==> config.mk <==
export PLATFORM = ihp-sg13g2
export DESIGN_NAME = rpm_meas_ctrl
export DESIGN_NICKNAME = d
export VERILOG_FILES = /design/src/rtl/rpm_meas_ctrl.sv
export SDC_FILE = /design/constraint.sdc
export NUM_CORES = 1
export LEC_CHECK = 0
export BUFFER_PORTS_ARGS = -buffer_cell sg13g2_buf_2
export CORE_ASPECT_RATIO = 0.6
export CORE_MARGIN = 30
export CORE_UTILIZATION = 55
export CTS_CLUSTER_DIAMETER = 150
export DETAILED_ROUTE_END_ITERATION = 8
export GPL_ROUTABILITY_DRIVEN = 0
export GPL_TIMING_DRIVEN = 0
export MAX_ROUTING_LAYER = Metal4
export PLACE_DENSITY = 0.81
export SLEW_MARGIN = 0
export SYNTH_ARGS = -nofsm -noshare
export SYNTH_HDL_FRONTEND = slang
export SYNTH_SLANG_ARGS = --single-unit
==> constraint.sdc <==
create_clock -name clk_1ms -period 2.23 [get_ports clk_1ms]
set_input_delay 0.446 -clock clk_1ms [delete_from_list [all_inputs] [get_ports clk_1ms]]
set_output_delay 0.446 -clock clk_1ms [all_outputs]
set_load 0.05 [all_outputs]
==> src/rtl/rpm_meas_ctrl.sv <==
// Index-channel RPM sequencer: times revolutions in 1 ms ticks, averages a window
// of periods, runs one division per window through a shared divider, publishes RPM.
module rpm_meas_ctrl #(
    parameter int CNT_W         = 16,
    parameter int TIMEOUT_MS    = 5000,
    parameter int MIN_PERIOD_MS = 10,
    parameter int AVG_LOG2      = 2,
    parameter int RPM_CONST     = 60000,
    parameter int RPM_W         = 17
) (
    input  logic                      clk_1ms,
    input  logic                      RST,
    input  logic                      en,
    input  logic                      idx_pulse,
    output logic                      div_req,
    output logic [31:0]               div_num,
    output logic [CNT_W+AVG_LOG2-1:0] div_den,
    input  logic                      div_ack,
    input  logic [31:0]               div_quot,
    output logic [RPM_W-1:0]          rpm,
    output logic                      rpm_valid,
    output logic                      stalled,
    output logic                      overrun
);
    localparam int                DEN_W     = CNT_W + AVG_LOG2;
    localparam logic [AVG_LOG2:0] NPER_LAST = (AVG_LOG2+1)'((1 << AVG_LOG2) - 1);
    localparam logic [CNT_W-1:0]  TO_CNT    = CNT_W'(TIMEOUT_MS);
    localparam logic [CNT_W-1:0]  MIN_CNT   = CNT_W'(MIN_PERIOD_MS);
    localparam logic [CNT_W-1:0]  CNT_ONE   = CNT_W'(1);
    localparam logic [31:0]       DIV_NUM   = 32'(RPM_CONST) << AVG_LOG2;
    localparam logic [RPM_W-1:0]  RPM_MAX   = '1;

    typedef enum logic [1:0] {IDLE, ARM, MEASURE} state_t;
    typedef enum logic {D_IDLE, D_REQ} dstate_t;

    state_t            state;
    dstate_t           dstate;
    logic [CNT_W-1:0]  cnt;
    logic [DEN_W-1:0]  acc;
    logic [AVG_LOG2:0] nper;

    logic             timeout, period_ok, win_done, publish;
    logic [DEN_W-1:0] sum;
    logic [RPM_W-1:0] quot_sat;

    assign timeout   = (state != IDLE) && (cnt == TO_CNT);
    // A pulse landing on the timeout cycle re-arms instead of closing a period.
    assign period_ok = idx_pulse && (state == MEASURE) && (cnt >= MIN_CNT) && !timeout;
    assign sum       = acc + DEN_W'(cnt);
    assign win_done  = period_ok && (nper == NPER_LAST);
    assign publish   = (dstate == D_REQ) && div_ack && !stalled && !timeout;
    assign quot_sat  = (div_quot > 32'(RPM_MAX)) ? RPM_MAX : div_quot[RPM_W-1:0];

    always_ff @(posedge clk_1ms or posedge RST) begin
        if (RST) begin
            state     <= IDLE;
            dstate    <= D_IDLE;
            cnt       <= '0;
            acc       <= '0;
            nper      <= '0;
            div_req   <= 1'b0;
            div_num   <= '0;
            div_den   <= '0;
            rpm       <= '0;
            rpm_valid <= 1'b0;
            stalled   <= 1'b0;
            overrun   <= 1'b0;
        end else begin
            rpm_valid <= 1'b0;
            if (!en) begin
                state   <= IDLE;
                dstate  <= D_IDLE;
                div_req <= 1'b0;
                rpm     <= '0;
                acc     <= '0;
                nper    <= '0;
            end else begin
                case (state)
                    IDLE: begin
                        state <= ARM;
                        cnt   <= CNT_ONE;
                    end
                    default: begin
                        if (cnt != TO_CNT)
                            cnt <= cnt + 1'b1;
                        if (timeout) begin
                            if (!stalled) begin
                                rpm       <= '0;
                                rpm_valid <= 1'b1;
                                stalled   <= 1'b1;
                            end
                            acc   <= '0;
                            nper  <= '0;
                            state <= ARM;
                            if (idx_pulse) begin
                                state <= MEASURE;
                                cnt   <= CNT_ONE;
                            end
                        end else if (state == ARM) begin
                            if (idx_pulse) begin
                                state <= MEASURE;
                                cnt   <= CNT_ONE;
                            end
                        end else if (period_ok) begin
                            cnt     <= CNT_ONE;
                            stalled <= 1'b0;
                            if (win_done) begin
                                acc  <= '0;
                                nper <= '0;
                            end else begin
                                acc  <= sum;
                                nper <= nper + 1'b1;
                            end
                        end
                    end
                endcase

                case (dstate)
                    D_IDLE: begin
                        if (win_done) begin
                            div_den <= sum;
                            div_num <= DIV_NUM;
                            div_req <= 1'b1;
                            dstate  <= D_REQ;
                        end
                    end
                    default: begin
                        // Windows closing while a division is outstanding are lost.
                        if (win_done)
                            overrun <= 1'b1;
                        if (div_ack) begin
                            div_req <= 1'b0;
                            dstate  <= D_IDLE;
                            if (publish) begin
                                rpm       <= quot_sat;
                                rpm_valid <= 1'b1;
                            end
                        end
                    end
                endcase
            end
        end
    end
endmodule

Word-level counts from Yosys, hierarchy flattened. Cells that the tools add are included.

Flip-flop bits (word level): 80.

Add/subtract/negate cells: 3. $lt $le $gt $ge: 2. Equality and inequality tests: 13. Muxes and demuxes: 50. Bitwise logic cells: 2. Reduce and logical (&&, ||, !) cells: 19.

Operators with widths (count): $mux 17 (8); $mux 18 (6); $mux 16 (6); $gt 32x17->1 const B (1); $add 18x16->18 (1); $mux 1 (18); $mux 3 (6); $add 16x1->16 const B (1); $eq 16x13->1 const B (1); $ge 16x4->1 const B (1); $ne 16x13->1 const B (1); $mux 2 (6); $reduce_and 3->1 (3); $logic_and 1x1->1 (8); $ne 4x1->1 const B (2); $ne 3x1->1 const B (2); $ne 3x3->1 const B (2); $ne 2x2->1 const B (2); $reduce_and 2->1 (2); $reduce_and 4->1 (1); $reduce_bool 2->1 (2); $add 3x1->3 const B (1); $eq 3x2->1 const B (1); $eq 2x1->1 const B (1); 4 further kinds (6).

Depth between registers and ports, before layout. Gate-level depths: netlist of the first run.

Depth in word-level cells: 11. Gate-level depth with buffers: 13. Gate-level depth less buffers: 9.

Worst setup path before layout of the first run. OpenSTA, ideal clock, no wires.

Kind: flip-flop to flip-flop. Start: register cnt[1]. End: register acc[15]. Setup time: 119 ps. Arrival: 1551 ps. Data required time: 2111 ps. Slack: 560 ps. Stages on the path, launching flop included: 12. Clock period less this slack: 1670 ps. Path through: dfrbpq_1 buf_16 a22oi_1 nor3_2 a221oi_1 a21oi_2 o21ai_1 a221oi_1 buf_4 xnor2_1 a21o_1 a21o_1.

Cells in the longest elaborated chain, start to end: 11. Elaborated cells between the ends (all ways): 17. Those cells by class: 1 x add/sub; 1 x order compare; 3 x eq/ne; 6 x mux; 6 x reduce/logical.

RTL lines: from (decl) (line 38) `logic [CNT_W-1:0] cnt;`; from (signal assigned) (line 85) `cnt <= cnt + 1'b1;`; branches (longest 11 deep; another with $ge 16x4->1); to (signal assigned) (line 111) `acc <= sum;`; to (decl) (line 39) `logic [DEN_W-1:0] acc;`.

Parallel ways; which one is timed is not known. The select of a mux whose other input is x is not followed. A chain may end at the register's enable or synchronous reset.

Final worst setup path of the first run.
Start: register cnt[14]. End: register acc[16].

Same word-level chain as after synthesis.

==> results of run 1 <==
==> power groups by stage <==
stage / combinational (mW) / sequential [mW] / clock (mW)
floorplan: 0.152 / 1.98 / 0
global placement: 0.200 / 1.99 / 0
detailed placement: 0.221 / 1.98 / 0
CTS: 0.222 / 1.96 / 1.56
global route: 0.248 / 1.96 / 1.61
finish: 0.232 / 1.96 / 1.54
==> final timing paths <==
path	cells past startpoint	startpoint	slack (ns)	endpoint
worst max-delay path	14	cnt[14]	0.09	acc[16]
worst min-delay path	2	div_den[3]	0.28	div_den[3]
worst max register to register	14	cnt[14]	0.09	acc[16]
worst min register to register	2	div_den[3]	0.28	div_den[3]
max in group asynchronous	5	RST	1.08	div_den[9]
min in group asynchronous	3	RST	0.58	rpm_valid
==> synthesized netlist by cell type, drive strengths merged (4+ instances only) <==
| cell | number |
|---|---|
| o21ai | 103 |
| nand2 | 88 |
| buf | 84 |
| dfrbpq | 80 |
| a21oi | 38 |
| nor2 | 38 |
| xnor2 | 24 |
| inv | 20 |
| nand3 | 20 |
| nor3 | 19 |
| a21o | 14 |
| nor4 | 12 |
| and2 | 10 |
| a221oi | 9 |
| xor2 | 9 |
| a22oi | 7 |
| nor2b | 6 |
| nand2b | 5 |
| nand3b | 5 |
| or2 | 5 |
| or4 | 5 |
| and4 | 4 |
==> through the flow <==
stage | total power [mW] | area [sq um] | instances | hold WS [ns] | TNS [ns]
floorplan | 2.13 | 9060 | 639 | 0.266 | 0
global placement | 2.19 | 9810 | 721 | 0.272 | -30.34
finish | 3.74 | 10900 | 781 | 0.282 | 0
global route | 3.82 | 10900 | 781 | 0.299 | 0
detailed placement | 2.20 | 10100 | 764 | 0.276 | -0.887
CTS | 3.74 | 10900 | 781 | 0.285 | 0
==> worst max-delay path, delay by kind of cell, from the launching register on <==
kind	cells	cell delay, ns
compound gates	1	0.08
buf+inv	6	0.77
flops	1	0.17
simple gates	7	0.99
==> cell usage in the layout, fill, tap and decap left out, types with 9 or more instances in the layout <==
cell type  synthesis  layout
tielo              1      25
and2_1            10      10
buf_16             1      17
nor4_1            12       9
xnor2_1           24      24
nand2_1           88      87
nand3_1           20      20
a21o_1            14      14
xor2_1             9       9
dfrbpq_1          80      80
buf_2             20     104
nor2_1            36      36
a221oi_1           9       9
inv_1             20      20
nor3_1            17      17
a21oi_1           37      37
o21ai_1          103     103
buf_1             57      98
==> sequential cells by signal (all words and copies together), names as in the netlist <==
name	flops
rpm_valid	1
dstate	1
cnt	16
stalled	1
overrun	1
nper	3
acc	18
state	2
rpm	17
div_den	18
div_req	1
div_num	1
==> layout make-up <==
cell class                      instances  area share
Sequential cell                        80       0.359
Clock buffer                           17      0.0687
Buffer                                 84      0.0675
Inverter                               20     0.00998
Multi-Input combinational cell        430       0.381
Tie cell                               25      0.0166
Timing Repair Buffer                  125      0.0971
==> kinds of logic (layout without fill, tap and decap cells) <==
kind of cell              Yosys count  in the layout
and+or+nand+nor                   224            224
AOI/OAI and AO/OA                 171            171
buffers and inverters             104            246
DFF                                80             80
xor gates and xnor gates           33             33
muxes                               2              2
other                               1             25
==> layer usage <==
layer | GRT usage | wire length [um] | vias to the layer above
Metal1 | - | - | 2436
Metal3 | 0.136 | 10300 | 180
Metal5 | - | 0 | -
Metal2 | 0.201 | 11400 | 2205
Metal4 | 0.00264 | 1080 | 0
==> what timing repair did <==
item / 4_1_cts / 5_1_grt
endpoints found under the setup margin: 10 / 25
endpoints found under the hold margin: 0 / 0
resized for setup: 3 / 4
hold buffers: 0 / 0
pin swaps: 0 / 2
==> results.yml, run 1 <==
worst_setup_path:
  cp_slowest_cell: "nor4_2"
  path_class: "flop to flop"
  worstPathArrival_ns: 2.31
  cp_common_cell: "buf_2"
  cp_data_required_time_ns: 2.40
  cp_max_fo: 8
  endpoint_kind: "flop"
  slowest_delay_ns: 0.23
  startpoint_type: "flop"
  crit_chain: "buf_2 > buf_1 > nor4_2 > nand2_2 > or4_1 > buf_4 > nand3_1 > buf_2 > nand2b_1 > buf_2 > buf_1 > nor3_1 > nor4_1 > o21ai_1"
synth:
  yosysSeqAreaShare: 0.441
  yosys.area_share.simple: 0.218
  yosys_warnings: 1
  synth-seq-cells: 80
  synth_area_sq_um: 8890
  yosys-top-cells-area: "dfrbpq_1 (44%), o21ai_1 (11%), nand2_1 (7.2%), buf_1 (4.7%), xnor2_1 (3.9%)"
  synth_mux_area_frac: 0.00408
  synth_top_area_frac: 0.441
  synth_comb_area_leader: "simple AND/OR/NAND/NOR gates"
  synth-xor-area-share: 0.0539
  synth_top_area_cell: "dfrbpq_1"
  avgSynthCellArea_sq_um: 14.5
  synth_compound_area_frac: 0.188
  synthFlopType: "dfrbpq_1"
  syn_inst: 615
  ys_types: 34
detailed_routing:
  drt_wl_total_mm: 22.8
  routedWlPerCell_um: 29.2
  drt_iter0_drc: 319
  drt_first_pass_iters: 4
  viasPerCell: 6.17
  drc: 0
  vias: 4821
  antenna_left: 0
die:
  rows: 25
  dieArea_sq_um: 35500
  coreArea_sq_um: 15500
  start_util: 0.575
  n_tap_cell: 0
  ios: 108
  die_y_um: 158
  die_width_um: 224
power:
  power.density_nw_per_um2: 342
  pwr-share-comb: 0.062
  clkPwrFrac: 0.413
  ir_drop_uv: 11400
  p_seq_frac: 0.525
  switching_share: 0.169
  leakage_nw: 349
  p_int_mw: 3.10
  switchingPower_mw: 0.632
cts:
  cts_tree: "done"
  clockBufferDepth: 2
  root_buffer: "buf_8"
  cts_buffers: 17
  clk_pin_slew_ns: 0.03
  htree_levels: 4
  insertion_delay_ns: 0.30
  cts_sinks: 80
  cts_setup_buffers: 0
timing:
  worstMarginPinSlew_ns: 0.514
  slew_violations: 0
  fin_ws_ns: 0.0929
  post-route-period-util: 0.958
  period_needed_ns: 2.14
  fmax_ghz: 0.468
  rsz0062_at_grt: "no"
  hold_viol: 0
  finalSetupViolCount: 0
  drv_fanout: 1
  relSlewSlack: 0.795
  skew_ns: 0.00438
cells_and_area:
  multiInputGateArea_sq_um: 4160
  area_delta_synth_final_pct: 22.8
  layout-drive-gt1-share: 0.177
  diodes: 0
  n_fill_cell: 776
  nets: 820
  final_util: 0.706
  regArea_sq_um: 3920
placed_design:
  post-place-ws_ns: -0.147
  portBuffers: 82
  dp_hpwl_mm: 18.5
global_route:
  grt_pass1_wl_mm: 34.1
  grt_max_degree: 17
  antenna_found_initial: 0
  grt_overflow: 0
  grt_pass1_vias: 4796
  grtUsageTotal: 0.115
outcome:
  status: "finished with violations"
  violations: "fanout limit"
worst_hold_path:
  hp-class: "flop to flop"
flow_run:
  max_cap_viol_count: 0
Note: power is estimated with default switching activity, not from simulation.
==> run 2, diff against run 1 <==
--- a/config.mk
+++ b/config.mk
@@ -5,6 +5,7 @@
 export SDC_FILE = /design/constraint.sdc
 export NUM_CORES = 1
 export LEC_CHECK = 0
+export ABC_AREA = 1
 export BUFFER_PORTS_ARGS = -buffer_cell sg13g2_buf_2
 export CORE_ASPECT_RATIO = 0.6
 export CORE_MARGIN = 30
@@ -14,7 +15,7 @@
 export GPL_ROUTABILITY_DRIVEN = 0
 export GPL_TIMING_DRIVEN = 0
 export MAX_ROUTING_LAYER = Metal4
-export PLACE_DENSITY = 0.81
+export PLACE_DENSITY = 0.82
 export SLEW_MARGIN = 0
 export SYNTH_ARGS = -nofsm -noshare
 export SYNTH_HDL_FRONTEND = slang
==> run 2 against run 1 <==
  * The flow still finishes with violations (fanout limit)
  * Global-route usage is 0.87 points lower
  * Register-to-register slack better by 0.08 ns
  * Area after synthesis is 10% lower
  * Critical endpoint unchanged
  * Via count is 14% lower
  * Combinational power grew to 3.0 times the previous value
  * Critical path depth is 1 lower
  * Highest routed layer unchanged
  * Synthesized cell count is 9.3% lower
  * Non-clock buffer count is 47 lower
==> results.yml, run 2 <==
outcome:
  status: "finished with violations"
  violations: "fanout limit"
cts:
  insertion_delay_ns: 0.30
  cts_tree: "done"
  cts_buffers: 17
  clk_pin_slew_ns: 0.03
  root_buffer: "buf_8"
  htree_levels: 4
  cts_sinks: 80
  clockBufferDepth: 2
die:
  coreArea_sq_um: 14100
  ios: 108
  rows: 24
  die_y_um: 153
  start_util: 0.566
  dieArea_sq_um: 33000
  die_width_um: 215
  n_tap_cell: 0
placed_design:
  dp_hpwl_mm: 15.6
  dp.cells: 693
  post-place-ws_ns: -0.157
  place_area_sq_um: 9090
  portBuffers: 81
power:
  ir_drop_uv: 7900
  leakage_nw: 326
  switching_share: 0.224
  p_seq_frac: 0.494
  p_int_mw: 3.42
  total_power_mw: 4.40
  pwr-share-comb: 0.159
  switchingPower_mw: 0.986
  power.density_nw_per_um2: 445
  clkPwrFrac: 0.347
synth:
  syn_inst: 558
  yosys-top-cells-area: "dfrbpq_1 (49%), nand2_1 (10%), o21ai_1 (5.2%), inv_1 (4.4%), nor2_1 (4.3%)"
  yosysMostFrequentCell: "nand2_1"
  synth_top_area_frac: 0.492
  yosys_warnings: 1
  synth_area_sq_um: 7970
  synth_top_area_cell: "dfrbpq_1"
  synthFlopType: "dfrbpq_1"
  avgSynthCellArea_sq_um: 14.3
  ys_types: 32
  synth-seq-cells: 80
  yosys-top-cells-count: "nand2_1 (110), dfrbpq_1 (80), inv_1 (65)"
  yosysSeqAreaShare: 0.492
global_route:
  antenna_found_initial: 0
  grt_pass1_vias: 4169
  grtUsageTotal: 0.106
  grt_overflow: 0
  grt_pass1_wl_mm: 28.6
  grt_max_degree: 17
worst_hold_path:
  hp-class: "flop to flop"
worst_setup_path:
  crit_family: "buffers and inverters"
  worstPathArrival_ns: 2.26
  path_class: "input port to flop"
  crit_chain: "buf_1 > buf_1 > inv_1 > buf_1 > nor2_1 > inv_1 > nor2_2 > inv_1 > nor2_1 > buf_1 > buf_1 > nand3b_1 > nand2_1"
  cp_common_cell: "buf_1"
  cp_data_required_time_ns: 2.41
  slowest_delay_ns: 0.22
  startpoint_type: "input port"
  endpoint_kind: "flop"
  crit_buf_inv: 8
  cp_max_fo: 8
  cp_slowest_cell: "buf_1"
timing:
  fmax_ghz: 0.479
  drv_fanout: 1
  finalSetupViolCount: 0
  worstMarginPinSlew_ns: 0.350
  rsz0062_at_grt: "no"
  skew_ns: 0.00665
  whs_ns: 0.286
  hold_viol: 0
  relSlewSlack: 0.861
  post-route-period-util: 0.936
  period_needed_ns: 2.09
  fin_ws_ns: 0.144
  slew_violations: 0
  setup_tns_ns: 0
cells_and_area:
  final_util: 0.703
  final_cell_mix: "nand2_1 (109), buf_2 (85), dfrbpq_1 (80)"
  layout-drive-gt1-share: 0.174
  final_common_cell: "nand2_1"
  n_fill_cell: 669
  fin_cells: 712
  diodes: 0
  design_area_sq_um: 9890
  nets: 751
  area_delta_synth_final_pct: 24.1
  reg_top3: "acc (18), div_den (18), rpm (17)"
detailed_routing:
  drt_iter0_drc: 210
  viasPerCell: 5.79
  wl_metal3_mm: 8.05
  vias: 4124
  drt_first_pass_iters: 5
  drt_wl_total_mm: 19.1
  drt-metal2-wl_mm: 10.1
  antenna_left: 0
  drc: 0
  routedWlPerCell_um: 26.8
  wl_metal4_um: 904
flow_run:
  max_cap_viol_count: 0
## run 2: power groups by stage
| stage | clock network, mW | logic (mW) | registers (mW) |
|---|---|---|---|
| finish | 1.53 | 0.700 | 2.18 |
| global route | 1.59 | 0.761 | 2.19 |
| CTS | 1.55 | 0.688 | 2.18 |
| detailed placement | 0 | 0.683 | 2.19 |
| global placement | 0 | 0.638 | 2.19 |
| floorplan | 0 | 0.453 | 2.23 |
## run 2: tightest hold or removal path, delay by kind of cell, from the launching register on
kind | cells | cell delay (ns)
DFF | 1 | 0.17
AOI/OAI and AO/OA | 1 | 0.05
and+or+nand+nor | 1 | 0.03
## run 2: kinds of logic after synthesis
logic type,Yosys count,synth area share
compound gates,88,0.103
mux,12,0.0273
flops,80,0.492
simple gates,244,0.249
buf+inv,116,0.0966
xor+xnor,17,0.0310
other cells,1,0.000911
## run 2: worst paths after layout
check                              from         end  slack [ns]  cells after the start
worst max-delay path                 en     acc[16]        0.14                     13
worst min-delay path            nper[1]     nper[1]        0.29                      2
worst max register to register  cnt[14]  div_den[0]        0.17                     13
worst min register to register  nper[1]     nper[1]        0.29                      2
max in group asynchronous           RST     cnt[14]        0.96                      6
min in group asynchronous           RST     nper[2]        0.69                      4
## run 2: final cells by class
cell class | count | area (sq um) | area share
flip-flops and latches | 80 | 3920 | 0.396
tie cells | 25 | 181 | 0.0184
clock buffers | 17 | 749 | 0.0758
repair buffers | 113 | 973 | 0.0984
multi-input cells | 361 | 3290 | 0.333
inverters | 67 | 372 | 0.0376
plain buffers | 49 | 397 | 0.0402
## run 2: repair_timing
| action | 4_1_cts | 5_1_grt |
|---|---|---|
| hold endpoints to repair | 0 | 0 |
| gates resized for setup | 3 | 4 |
| setup buffers | 0 | 2 |
| hold buffers | 0 | 0 |
| endpoints found under the setup margin | 13 | 19 |
| pin swaps | 0 | 1 |
## run 2: per-layer routing
layer,vias to the layer above,GRT usage,share of wire
Metal2,1848,0.192,0.53
Metal4,0,0.00276,0.047
Metal5,-,-,0
Metal3,167,0.121,0.42
Metal1,2109,-,-
